--- src/rtl/voice_pkg.sv ---
// Shared sizing, types and helpers for the voice allocator.
package voice_pkg;

    localparam int unsigned NUM_VOICES     = 3;
    localparam int unsigned NOTE_WIDTH     = 6;
    localparam int unsigned DURATION_WIDTH = 6;
    localparam int unsigned AGE_WIDTH      = 2;
    localparam int unsigned IDX_WIDTH      = 2;

    typedef logic [NOTE_WIDTH-1:0]     note_t;
    typedef logic [DURATION_WIDTH-1:0] dur_t;
    typedef logic [AGE_WIDTH-1:0]      age_t;
    typedef logic [IDX_WIDTH-1:0]      idx_t;
    typedef logic [NUM_VOICES-1:0]     voice_mask_t;

    // Ages saturate here rather than at the full counter range.
    localparam age_t AGE_MAX = 2'd2;

    function automatic idx_t popcount(input voice_mask_t m);
        idx_t c;
        c = '0;
        for (int unsigned i = 0; i < NUM_VOICES; i++) begin
            c = c + idx_t'(m[i]);
        end
        return c;
    endfunction

endpackage

--- src/rtl/voice_allocator_if.sv ---
// Note-event handshake between the upstream reader and the allocator.
interface voice_allocator_if;
    import voice_pkg::*;

    logic  note_valid;
    note_t note_in;
    dur_t  duration_in;
    logic  note_ready;

    modport master (output note_valid, note_in, duration_in, input note_ready);
    modport slave  (input note_valid, note_in, duration_in, output note_ready);

endinterface

--- src/rtl/voice_select.sv ---
// Combinational voice pick: lowest-index free voice, or with
// VOICE_ALLOCATOR_STEAL_EN the oldest busy voice when none is free.
module voice_select
    import voice_pkg::*;
(
    input  voice_mask_t busy,
`ifdef VOICE_ALLOCATOR_STEAL_EN
    input  age_t        ages [NUM_VOICES],
`endif
    output logic        pick_valid,
    output idx_t        pick_idx
);

    logic free_found;
    idx_t free_idx;
`ifdef VOICE_ALLOCATOR_STEAL_EN
    idx_t oldest_idx;
    age_t best_age;
`endif

    // Priority pick of the free voice and, when stealing, the oldest one.
    always_comb begin
        free_found = 1'b0;
        free_idx   = '0;
        for (int unsigned i = 0; i < NUM_VOICES; i++) begin
            if (!busy[i] && !free_found) begin
                free_found = 1'b1;
                free_idx   = idx_t'(i);
            end
        end
`ifdef VOICE_ALLOCATOR_STEAL_EN
        oldest_idx = '0;
        best_age   = ages[0];
        for (int unsigned i = 1; i < NUM_VOICES; i++) begin
            if (ages[i] > best_age) begin
                best_age   = ages[i];
                oldest_idx = idx_t'(i);
            end
        end
        pick_valid = 1'b1;
        pick_idx   = free_found ? free_idx : oldest_idx;
`else
        pick_valid = free_found;
        pick_idx   = free_idx;
`endif
    end

endmodule

--- src/rtl/voice_allocator.sv ---
// Voice allocator: hands note events to a pool of note players.
// Optional feature macro: VOICE_ALLOCATOR_STEAL_EN (steal oldest voice when full).
module voice_allocator
    import voice_pkg::*;
(
    input  logic                                   clk,
    input  logic                                   reset,
    voice_allocator_if.slave                       bus,
    input  voice_mask_t                            note_done,
    input  logic                                   flush,
    output voice_mask_t                            voice_load,
    output logic [NUM_VOICES*NOTE_WIDTH-1:0]       voice_note,
    output logic [NUM_VOICES*DURATION_WIDTH-1:0]   voice_duration,
    output voice_mask_t                            busy,
    output idx_t                                   active_count
);

    age_t        ages [NUM_VOICES];
    logic        pick_valid;
    idx_t        pick_idx;
    logic        accept;
    voice_mask_t load_mask;

    voice_select u_select (
        .busy       (busy),
`ifdef VOICE_ALLOCATOR_STEAL_EN
        .ages       (ages),
`endif
        .pick_valid (pick_valid),
        .pick_idx   (pick_idx)
    );

    // Handshake and per-voice load decode; ready never depends on note_valid.
    always_comb begin
        bus.note_ready = !flush && pick_valid;
        accept         = bus.note_valid && bus.note_ready;
        load_mask      = '0;
        for (int unsigned v = 0; v < NUM_VOICES; v++) begin
            load_mask[v] = accept && (pick_idx == idx_t'(v));
        end
        active_count = popcount(busy);
    end

    // Voice state: a load beats a same-edge note_done; flush releases everything.
    always_ff @(posedge clk or negedge reset) begin
        if (!reset) begin
            busy           <= '0;
            voice_load     <= '0;
            voice_note     <= '0;
            voice_duration <= '0;
            for (int unsigned v = 0; v < NUM_VOICES; v++) begin
                ages[v] <= '0;
            end
        end else if (flush) begin
            busy       <= '0;
            voice_load <= '0;
            for (int unsigned v = 0; v < NUM_VOICES; v++) begin
                ages[v] <= '0;
            end
        end else begin
            voice_load <= load_mask;
            for (int unsigned v = 0; v < NUM_VOICES; v++) begin
                if (load_mask[v]) begin
                    busy[v]                                   <= 1'b1;
                    ages[v]                                   <= '0;
                    voice_note[v*NOTE_WIDTH +: NOTE_WIDTH]         <= bus.note_in;
                    voice_duration[v*DURATION_WIDTH +: DURATION_WIDTH] <= bus.duration_in;
                end else if (note_done[v] && busy[v]) begin
                    busy[v] <= 1'b0;
                    ages[v] <= '0;
                end else if (busy[v] && accept && ages[v] != AGE_MAX) begin
                    ages[v] <= ages[v] + 1'b1;
                end
            end
        end
    end

endmodule
--- src/flat_wrapper.sv ---
// flat-port wrapper written by rule: the top's interface ports become plain ports
module voice_allocator_flat import voice_pkg::*;
  (clk, reset, note_done, flush, voice_load, voice_note, voice_duration, busy, active_count, bus_note_valid, bus_note_in, bus_duration_in, bus_note_ready);
  voice_allocator_if bus_i ();
  input  logic clk;
  input  logic reset;
  input  voice_mask_t note_done;
  input  logic flush;
  output voice_mask_t voice_load;
  output logic [NUM_VOICES*NOTE_WIDTH-1:0] voice_note;
  output logic [NUM_VOICES*DURATION_WIDTH-1:0] voice_duration;
  output voice_mask_t busy;
  output idx_t active_count;
  input wire logic [$bits(bus_i.note_valid)-1:0] bus_note_valid;
  input wire logic [$bits(bus_i.note_in)-1:0] bus_note_in;
  input wire logic [$bits(bus_i.duration_in)-1:0] bus_duration_in;
  output wire logic [$bits(bus_i.note_ready)-1:0] bus_note_ready;
  assign bus_i.note_valid = bus_note_valid;
  assign bus_i.note_in = bus_note_in;
  assign bus_i.duration_in = bus_duration_in;
  assign bus_note_ready = bus_i.note_ready;
  voice_allocator u_core (.clk(clk), .reset(reset), .bus(bus_i), .note_done(note_done), .flush(flush), .voice_load(voice_load), .voice_note(voice_note), .voice_duration(voice_duration), .busy(busy), .active_count(active_count));
endmodule
--- config.mk ---
export PLATFORM = asap7
export DESIGN_NAME = voice_allocator_flat
export DESIGN_NICKNAME = d
export VERILOG_FILES = /design/src/rtl/voice_pkg.sv /design/src/rtl/voice_allocator_if.sv /design/src/rtl/voice_select.sv /design/src/rtl/voice_allocator.sv /design/src/flat_wrapper.sv
export SDC_FILE = /design/constraint.sdc
export NUM_CORES = 1
export LEC_CHECK = 0
export BUFFER_PORTS_ARGS = -buffer_cell BUFx2_ASAP7_75t_R
export CORE_MARGIN = 3
export CORE_UTILIZATION = 45
export CORNER = WC
export CTS_BUF_LIST = BUFx8_ASAP7_75t_R
export DETAILED_ROUTE_END_ITERATION = 16
export GPL_ROUTABILITY_DRIVEN = 0
export GPL_TIMING_DRIVEN = 1
export PLACE_DENSITY = 0.78
export SYNTH_ARGS = -nofsm -noshare
export SYNTH_HDL_FRONTEND = slang
export SYNTH_SLANG_ARGS = --single-unit
--- constraint.sdc ---
# times in ps, capacitances in fF
create_clock -name clk -period 590 [get_ports clk]
set_input_delay 118 -clock clk [delete_from_list [all_inputs] [get_ports clk]]
set_output_delay 118 -clock clk [all_outputs]
set_load 0.5 [all_outputs]
==> results of run 1 <==
metal layers:
metal	wire length [um]	track usage [%]	share of wire, %
M3	306	7.904	43
M6	0	0	0
M4	120	3.575	17
M5	52	2.229	7.4
M2	228	8.483	32
M7	0	0	0
where the power goes:
| group | total (W) | switching, W | internal [W] | leakage (nW) |
|---|---|---|---|---|
| clock network | 0.0000485 | 0.0000209 | 0.0000276 | 20.9 |
| registers | 0.0000713 | 0.00000382 | 0.0000674 | 95.3 |
| logic | 0.0000424 | 0.0000205 | 0.0000216 | 217 |
state kept, by name, summed over array words and instances (netlist names):
| name | cells |
|---|---|
| u_core.voice_duration | 18 |
| u_core.voice_note | 18 |
| u_core.busy | 3 |
| u_core.voice_load | 3 |
layout make-up:
type	count	area, sq um	share of cell area [%]
clock inverters	2	0.1021	0.2832
inverters	50	2.216	6.149
tie cells	42	1.837	5.097
repair buffers	65	4.739	13.15
flip-flops and latches	42	15.92	44.17
well taps	56	1.633	4.531
clock buffers	6	1.050	2.913
multi-input cells	85	8.544	23.71
stage by stage:
stage / instance area, sq um / std cells / util [%] / setup slack [ps]
CTS: 36.04 / 348 / 60.89 / 90.52
detailed placement: 34.89 / 340 / 58.94 / 127.8
floorplan: 29.63 / 232 / - / 195.4
finish: 36.04 / 348 / 60.89 / 90.19
global placement: 34.89 / 340 / 58.94 / 133.8
global route: 36.04 / 348 / 60.89 / 65.54
worst min-delay path, delay by kind of cell:
kind / cells / cell delay, ps
simple gates: 2 / 32
buf+inv: 1 / 19
cell usage in the layout (no fill, tap or decap):
| cell | count |
|---|---|
| NOR2x2 | 1 |
| TIEHIx1 | 42 |
| AO21x1 | 16 |
| DFFASRHQNx1 | 42 |
| FAx1 | 1 |
| OR3x1 | 14 |
| OR5x1 | 1 |
| BUFx2 | 65 |
| OA21x2 | 12 |
| AND4x1 | 12 |
| AND5x1 | 12 |
| AOI21x1 | 3 |
| INVx2 | 3 |
| OR4x1 | 1 |
| AO21x2 | 7 |
| INVx1 | 49 |
| NOR2x1 | 2 |
| NAND2x1 | 3 |
| BUFx8 | 6 |
worst max-delay path by stage:
| stage | slack [ps] | to | start |
|---|---|---|---|
| detailed placement | 128 | u_core.voice_duration[4] | bus_note_valid |
| CTS | 91 | active_count[0] | u_core.busy[2] |
| global route | 66 | active_count[0] | u_core.busy[2] |
| floorplan | 195 | active_count[0] | u_core.busy[1] |
| finish | 90 | active_count[0] | u_core.busy[2] |
| global placement | 134 | u_core.voice_note[5] | bus_note_valid |
cells by family after synthesis:
kind of cell             synth area share [%]
buffers and inverters                   11.94
other                                  0.1572
AO/OA/AOI/OAI                           13.25
AND/OR/NAND/NOR                         16.71
flip-flops                              57.20
adder cells (fa/ha/maj)                0.7334
==> impl_metrics.py, run 1 <==
metrics = {
    "synth": {
        "ys_top_cells_by_count": "48 x INVx1, 42 x DFFASRHQNx1, 16 x AO21x1, 14 x OR3x1",
        "yosys.area.top_type": "DFFASRHQNx1",
        "syn_inst": 191,
        "yosysWarnings": 1,
        "synth_cell_types": 20,
        "syn_area_per_cell_sq_um": 0.1457,
        "ys.flop_type": "DFFASRHQNx1",
        "yosysMostFrequentCell": "INVx1",
        "yosysSeqAreaShare_pct": 57.20,
        "yosys_register_bits": 42,
        "async_reset_ff_share_pct": 100.0,
        "netlist_top_cells_area": "DFFASRHQNx1 57%, INVx1 7.5%, AND5x1 5.0%",
        "synth.top_cell.area_share_pct": 57.20,
        "netlist_area_sq_um": 27.83,
    },
    "sta": {
        "rsz0062_at_grt": "no",
        "finalHoldViolCount": 0,
        "setup_violations": 0,
        "fmax_mhz": 2001,
        "setup_tns_ps": 0,
        "hold-worst-slack_ps": 78.52,
        "layout_min_cycle_time_ps": 499.8,
        "maxSlewViolCount": 0,
        "slew_headroom_pct": 29.08,
        "post-route-period-util_pct": 84.71,
        "finalClockSkew_ps": 2.829,
        "tightest_slew_ps": 226.9,
    },
    "critical_path": {
        "regToRegSetupSlack_ps": 186,
        "path_delay_family": "flip-flops",
        "cp-start-kind": "flop",
        "crit_cells": 4,
        "r2r-start": "u_core.busy[0]",
        "cp_num_buf_inv": 3,
        "path_max_fanout": 14,
        "reg2reg_depth": 3,
        "critical_path_arrival_ps": 382,
        "cp_slowest_cell": "DFFASRHQNx1",
        "crit_type": "reg -> out",
        "reg2reg_to": "u_core.voice_note[1]",
        "required_ps": 472,
        "crit_chain": "INVx2, FAx1, INVx1, BUFx2",
        "max_stage_delay_ps": 148,
        "critPathCaptureType": "primary output",
    },
    "floorplanning": {
        "dieWidth_um": 13.86,
        "core_area_sq_um": 59.19,
        "start_util_pct": 47.02,
        "pin_count": 64,
        "row_count": 28,
        "die_height_um": 13.86,
        "die_area_sq_um": 192.2,
    },
    "grt": {
        "track_usage_pct": 4.466,
        "globalRouteOverflowTotal": 0,
        "grt_pass1_wl_um": 1076,
        "grt_max_degree": 35,
        "grt_pass1_vias": 1888,
    },
    "hold_path": {
        "hold_end": "u_core.busy[2]",
        "hold_path_class": "in -> reg",
        "min_delay_path_depth": 3,
        "min_from": "note_done[2]",
    },
    "cells_and_area": {
        "area_growth_pct": 29.49,
        "num_antenna_cells": 0,
        "fillerInstances": 346,
        "finalNetCount": 311,
        "drive_gt1_share_pct": 32.19,
    },
    "power_and_ir_drop": {
        "vdd_drop_max_mv": 0.9857,
        "powerDensity_nw_per_um2": 4500,
        "power_w": 0.0001622,
        "p_leak_nw": 332.9,
    },
    "clock_tree": {
        "cts_resized": 0,
        "path_clk_slew_ps": 23,
        "htree_levels": 2,
        "clk_latency_ps": 67,
        "clock-root-buffer": "BUFx8",
        "cts_tree": "done",
        "cts.sinks": 42,
        "cts_buffers": 5,
        "post-cts-setup-buffers": 0,
        "clockBufferDepth": 2,
        "hold_buffers": 0,
    },
    "drt": {
        "viasPerCell": 5.894,
        "routedWlPerCell_um": 2.032,
        "drc": 0,
        "num_vias": 2051,
        "wl_um": 707,
        "drtPass1Iterations": 4,
        "drt-initial-drc-count": 111,
        "antenna_left": 0,
    },
    "place": {
        "buffer_ports.inserted": 63,
        "hpwl_um": 575.4,
    },
    "flow_run": {
        "cap_violations": 0,
    },
    "run_status": {
        "status": "complete, no violations",
    },
}
Power figures use the tool's default switching activity.
==> inputs of run 2 (changes only) <==
PLACE_DENSITY = 0.8   (was 0.78)
clock period = 420 ps   (was 590 ps; I/O delays follow)
==> run 2 against run 1 <==
Effect of this change: worst setup slack lost 73 ps; hold slack got worse by 34 ps; clock skew is 0.17 ps higher; non-clock buffer count grew 9; cell count increased by 2.6%; global-route usage up 0.14 points; sequential power is 40% higher; die area is the same; register-to-register slack got worse by 150 ps; total power up 41%; clock-buffer cell count is the same; highest routed layer unchanged.
==> impl_metrics.py, run 2 (same netlist as run 1, synthesis figures left out) <==
metrics = {
    "floorplanning": {
        "row_count": 28,
        "core_area_sq_um": 59.19,
        "start_util_pct": 47.02,
        "pin_count": 64,
        "die_area_sq_um": 192.2,
        "dieWidth_um": 13.86,
        "die_height_um": 13.86,
    },
    "sta": {
        "slew_headroom_pct": 41.37,
        "layout_min_cycle_time_ps": 402.4,
        "setup_violations": 0,
        "maxSlewViolCount": 0,
        "finalClockSkew_ps": 2.998,
        "fmax_mhz": 2485,
        "rsz0062_at_grt": "no",
        "hold-worst-slack_ps": 44.11,
        "setup_tns_ps": 0,
        "post-route-period-util_pct": 95.82,
        "tightest_slew_ps": 187.6,
        "finalHoldViolCount": 0,
    },
    "power_and_ir_drop": {
        "p_leak_nw": 346.4,
        "swShare_pct": 27.97,
        "p_int_w": 0.0001647,
        "vdd_drop_max_mv": 1.590,
        "pwr-share-seq_pct": 43.5,
        "powerDensity_nw_per_um2": 6238,
        "power.clock.fraction_pct": 29.7,
        "p_switching_w": 0.00006407,
        "comb_power_share_pct": 26.8,
    },
    "grt": {
        "grt_pass1_vias": 2042,
        "track_usage_pct": 4.606,
        "grt_max_degree": 43,
        "grt_pass1_wl_um": 1118,
        "globalRouteOverflowTotal": 0,
    },
    "clock_tree": {
        "cts_tree": "done",
        "clk_latency_ps": 68,
        "hold_buffers": 0,
        "clock-root-buffer": "BUFx8",
        "cts.sinks": 42,
        "cts_buffers": 5,
        "htree_levels": 2,
        "clockBufferDepth": 2,
        "path_clk_slew_ps": 23,
    },
    "flow_run": {
        "cap_violations": 0,
    },
    "hold_path": {
        "hold_path_class": "in -> reg",
    },
    "drt": {
        "routedWlPerCell_um": 2.025,
        "drc": 0,
        "drtPass1Iterations": 4,
        "viasPerCell": 6.025,
        "wl_um": 723,
        "drt-initial-drc-count": 84,
        "antenna_left": 0,
        "num_vias": 2151,
    },
    "critical_path": {
        "critPathMostFrequentCell": "BUFx2",
        "r2r-start": "u_core.busy[1]",
        "cp_slowest_cell": "DFFASRHQNx1",
        "crit_chain": "BUFx2, NOR2x1, AOI21x1, BUFx2",
        "critical_path.startpoint": "u_core.busy[1]",
        "cp-start-kind": "flop",
        "critical_path.endpoint": "bus_note_ready",
        "crit_type": "reg -> out",
        "reg2reg_to": "u_core.busy[2]",
        "critical_path_arrival_ps": 318,
        "path_max_fanout": 15,
        "reg2reg_depth": 3,
        "regToRegSetupSlack_ps": 35,
        "max_stage_delay_ps": 97,
        "critPathCaptureType": "primary output",
        "required_ps": 336,
    },
    "cells_and_area": {
        "num_antenna_cells": 0,
        "final_common_cell": "BUFx2",
        "finalNetCount": 320,
        "final_cell_mix": "73 x BUFx2, 49 x INVx1, 42 x DFFASRHQNx1, 42 x TIEHIx1, 16 x AO21x1",
        "reg.largest.list": "u_core.voice_duration (18), u_core.voice_note (18)",
        "fillerInstances": 346,
        "regArea_sq_um": 15.92,
        "area_growth_pct": 31.95,
        "drive_gt1_share_pct": 34.22,
        "multi_input_area_sq_um": 8.544,
    },
    "place": {
        "buffer_ports.inserted": 63,
        "hpwl_um": 587.3,
    },
    "run_status": {
        "status": "complete, no violations",
    },
}
-- run 2: layout make-up --
cell class | count | area share (%)
repair buffers | 74 | 14.73
inverters | 50 | 6.074
clock inverters | 2 | 0.2779
tie cells | 42 | 5.002
well taps | 56 | 4.446
multi-input cells | 85 | 23.26
clock buffers | 6 | 2.858
flip-flops and latches | 42 | 43.35
-- run 2: per-stage QoR --
stage	instances	area, sq um	util, %	total power [W]	setup WS (ps)
after detailed placement	345	35.27	59.58	0.0001636	42.31
after global placement	345	35.27	59.58	0.0001627	45.58
after global routing	357	36.73	62.04	0.0002394	2.220
after CTS	354	36.51	61.67	0.0002313	3.254
final	357	36.73	62.04	0.0002291	17.58
after floorplan	232	29.63	-	0.0001345	59.35
-- run 2: worst min path at each step --
stage / start / end / slack, ps / cells past startpoint
finish: note_done[1] / u_core.busy[1] / 44 / 3
floorplan: reset / u_core.busy[0] / 56 / 0
global route: note_done[1] / u_core.busy[1] / 44 / 3
CTS: note_done[1] / u_core.busy[1] / 43 / 3
global placement: u_core.voice_note[8] / u_core.voice_note[8] / 84 / 1
detailed placement: u_core.voice_note[12] / u_core.voice_note[12] / 86 / 1
-- run 2: per-layer routing --
layer	track usage (%)	routed length (um)	vias to the layer above
M1	-	-	799
M2	8.203	216	1141
M3	8.739	332	173
M4	3.920	126	38
M5	1.898	48	0
M6	0	0	0
M7	0	0	-
-- run 2: power groups by stage --
stage | logic [W] | registers, W | clock network (W)
after floorplan | 0.0000333 | 0.000101 | 0
after global placement | 0.0000613 | 0.000101 | 0
after detailed placement | 0.0000619 | 0.000102 | 0
after CTS | 0.0000628 | 0.0000998 | 0.0000687
after global routing | 0.0000670 | 0.000100 | 0.0000718
final | 0.0000615 | 0.0000996 | 0.0000680
-- run 2: worst max-delay path: cells and delay by family, from the launching register on --
kind / cells / cell delay, ps
AOI/OAI and AO/OA: 1 / 20
DFF: 1 / 97
and+or+nand+nor: 1 / 31
buffers and inverters: 2 / 104
-- run 2: what timing repair did --
action / CTS / global route
setup endpoints to repair: 1 / 1
gates resized for setup: 1 / 0
setup buffers: 1 / 3
pin swaps: 0 / 1
hold endpoints to repair: 0 / 0
==> inputs of run 3 (changes only) <==
ABC_AREA = 1   (was default)
==> run 3 against run 2 <==
Effect of this change: cell count rose by 4.8%; clock power fell by 4.4%; synthesized area rose by 6.9%; non-clock buffer count rose by 1; total power rose by 2.5%; global-route usage fell by 0.31 points; clock skew barely moved; worst setup slack got worse by 2.7 ps; die area rose by 3.9%; critical path type unchanged; largest power group unchanged.
==> impl_metrics.py, run 3 <==
metrics = {
    "run_status": {
        "status": "complete, no violations",
    },
    "clock_tree": {
        "clockBufferDepth": 2,
        "clk_latency_ps": 67,
        "cts_tree": "done",
        "clock-root-buffer": "BUFx8",
        "htree_levels": 2,
        "cts.sinks": 42,
        "cts_buffers": 5,
        "hold_buffers": 0,
        "path_clk_slew_ps": 24,
    },
    "synth": {
        "yosysSeqAreaShare_pct": 53.50,
        "netlist_area_sq_um": 29.76,
        "ys.flop_type": "DFFASRHQNx1",
        "synth_cell_types": 22,
        "syn_inst": 201,
        "synth.top_cell.area_share_pct": 53.50,
        "yosysMostFrequentCell": "INVx1",
        "yosysWarnings": 1,
        "netlist_top_cells_area": "DFFASRHQNx1 54%, OAI21x1 19%, INVx1 8.7%",
        "syn_area_per_cell_sq_um": 0.1480,
        "ys_top_cells_by_count": "59 x INVx1, 48 x OAI21x1, 42 x DFFASRHQNx1, 14 x NAND2x1, 12 x OA21x2",
        "yosys.area.top_type": "DFFASRHQNx1",
        "async_reset_ff_share_pct": 100.0,
        "yosys_register_bits": 42,
    },
    "drt": {
        "wl_m3_um": 305,
        "drtPass1Iterations": 4,
        "antenna_left": 0,
        "viasPerCell": 5.385,
        "wl_um": 695,
        "wirelength_m2_um": 226,
        "drt-initial-drc-count": 67,
        "top_layer": "M5",
        "drc": 0,
        "m4_length_um": 128,
        "routedWlPerCell_um": 1.858,
        "num_vias": 2014,
    },
    "critical_path": {
        "critical_path.startpoint": "u_core.busy[1]",
        "r2r-start": "u_core.busy[1]",
        "reg2reg_depth": 7,
        "crit_chain": "INVx5, FAx1, INVx1, BUFx2",
        "crit_type": "reg -> out",
        "critical_path_arrival_ps": 321,
        "max_stage_delay_ps": 114,
        "reg2reg_to": "u_core.voice_note[17]",
        "critPathCaptureType": "primary output",
        "path_max_fanout": 4,
        "cp-start-kind": "flop",
        "cp_slowest_cell": "DFFASRHQNx1",
        "required_ps": 336,
        "regToRegSetupSlack_ps": 37,
    },
    "grt": {
        "grt_pass1_vias": 1948,
        "track_usage_pct": 4.296,
        "grt_pass1_wl_um": 1068,
        "grt_max_degree": 24,
        "globalRouteOverflowTotal": 0,
    },
    "place": {
        "postPlaceCellArea_sq_um": 37.14,
        "buffer_ports.inserted": 63,
        "dp_cells": 361,
        "hpwl_um": 566.7,
    },
    "sta": {
        "slew_headroom_pct": 53.89,
        "rsz0062_at_grt": "no",
        "tightest_slew_ps": 147.5,
        "post-route-period-util_pct": 96.46,
        "setup_tns_ps": 0,
        "finalHoldViolCount": 0,
        "maxSlewViolCount": 0,
        "fmax_mhz": 2468,
        "finalClockSkew_ps": 2.951,
        "layout_min_cycle_time_ps": 405.1,
        "setup_violations": 0,
    },
    "hold_path": {
        "hold_path_class": "in -> async",
    },
    "floorplanning": {
        "pin_count": 64,
        "row_count": 29,
        "die_area_sq_um": 199.7,
        "dieWidth_um": 14.13,
        "die_height_um": 14.13,
        "core_area_sq_um": 63.42,
        "start_util_pct": 46.92,
    },
    "power_and_ir_drop": {
        "power_w": 0.0002349,
        "powerDensity_nw_per_um2": 6090,
        "vdd_drop_max_mv": 2.146,
        "p_leak_nw": 365.5,
    },
    "cells_and_area": {
        "final_cell_area_sq_um": 38.56,
        "regArea_sq_um": 15.92,
        "fin_cells": 374,
        "fillerInstances": 365,
        "num_antenna_cells": 0,
        "final_common_cell": "BUFx2",
        "finalNetCount": 335,
        "reg.largest.list": "u_core.voice_duration (18), u_core.voice_note (18)",
        "drive_gt1_share_pct": 31.96,
        "area_growth_pct": 29.59,
        "multi_input_area_sq_um": 9.667,
        "final_cell_mix": "72 x BUFx2, 59 x INVx1, 48 x OAI21x1",
    },
    "flow_run": {
        "cap_violations": 0,
    },
}
[run 3: cell count changes in the layout (fill, tap and decap cells not counted), sizes merged]
cell and delta:
AND2 +1, AND3 +1, AND4 -11, AND5 -12, AO21 -21, AOI21 -2, INV +12, NAND2 +14
NOR2 -1, OAI21 +48, OR3 -12, OR4 -1, OR5 -1
[run 3: final cells by class]
type / count / share of cell area (%)
timing repair buffer: 75 / 14.59
tap: 58 / 4.386
tie: 42 / 4.764
clock buffer: 5 / 2.268
inverter: 61 / 7.146
multi-input combinational: 88 / 25.07
sequential: 42 / 41.29
clock inverter: 3 / 0.4915
[run 3: worst max path at each step]
stage          depth (start not counted)                   endpoint  slack, ps
6_report                               4            active_count[0]         15
5_1_grt                                4            active_count[0]        0.9
4_1_cts                                4            active_count[0]          8
3_5_place_dp                           6   u_core.voice_duration[5]         62
3_3_place_gp                           6  u_core.voice_duration[15]         66
2_1_floorplan                          5  u_core.voice_duration[11]         78
[run 3: metrics by stage]
step	worst slack [ps]	util, %	hold slack [ps]
floorplan	78.37	-	55.75
global placement	66.37	58.55	94.18
detailed placement	61.74	58.55	95.45
CTS	8.318	60.46	36.77
global route	0.8887	60.80	37.33
finish	14.86	60.80	34.42
[run 3: cell families (layout without fill, tap and decap cells)]
family                     Yosys count  count (layout)  synth area share, %
buffers and inverters               70             144                13.87
AOI/OAI and AO/OA                   63              63                23.91
DFF                                 42              42                53.50
and+or+nand+nor                     24              24                7.888
adders and majority gates            1               1               0.6859
other                                1              42               0.1470
[run 3: layer usage]
metal	up-vias	track usage, %
M3	123	7.913
M4	34	3.928
M1	783	-
M7	-	0
M5	0	1.446
M6	0	0
M2	1074	7.956
[run 3: timing repair]
item	in CTS	in global routing
resized for setup	0	0
endpoints found under the setup margin	1	1
pin swaps	0	1
setup buffers	2	3
[run 3: report_power, final]
group / internal (W) / switching (W) / total [W]
Combinational: 0.0000331 / 0.0000372 / 0.0000706
Clock: 0.0000335 / 0.0000315 / 0.0000650
Sequential: 0.0000946 / 0.00000456 / 0.0000993
[run 3: critical path: cells and delay by family, from the launching register on]
family | cells | cell delay (ps)
flops | 1 | 114
buf+inv | 3 | 75
fa+ha+maj | 1 | 64
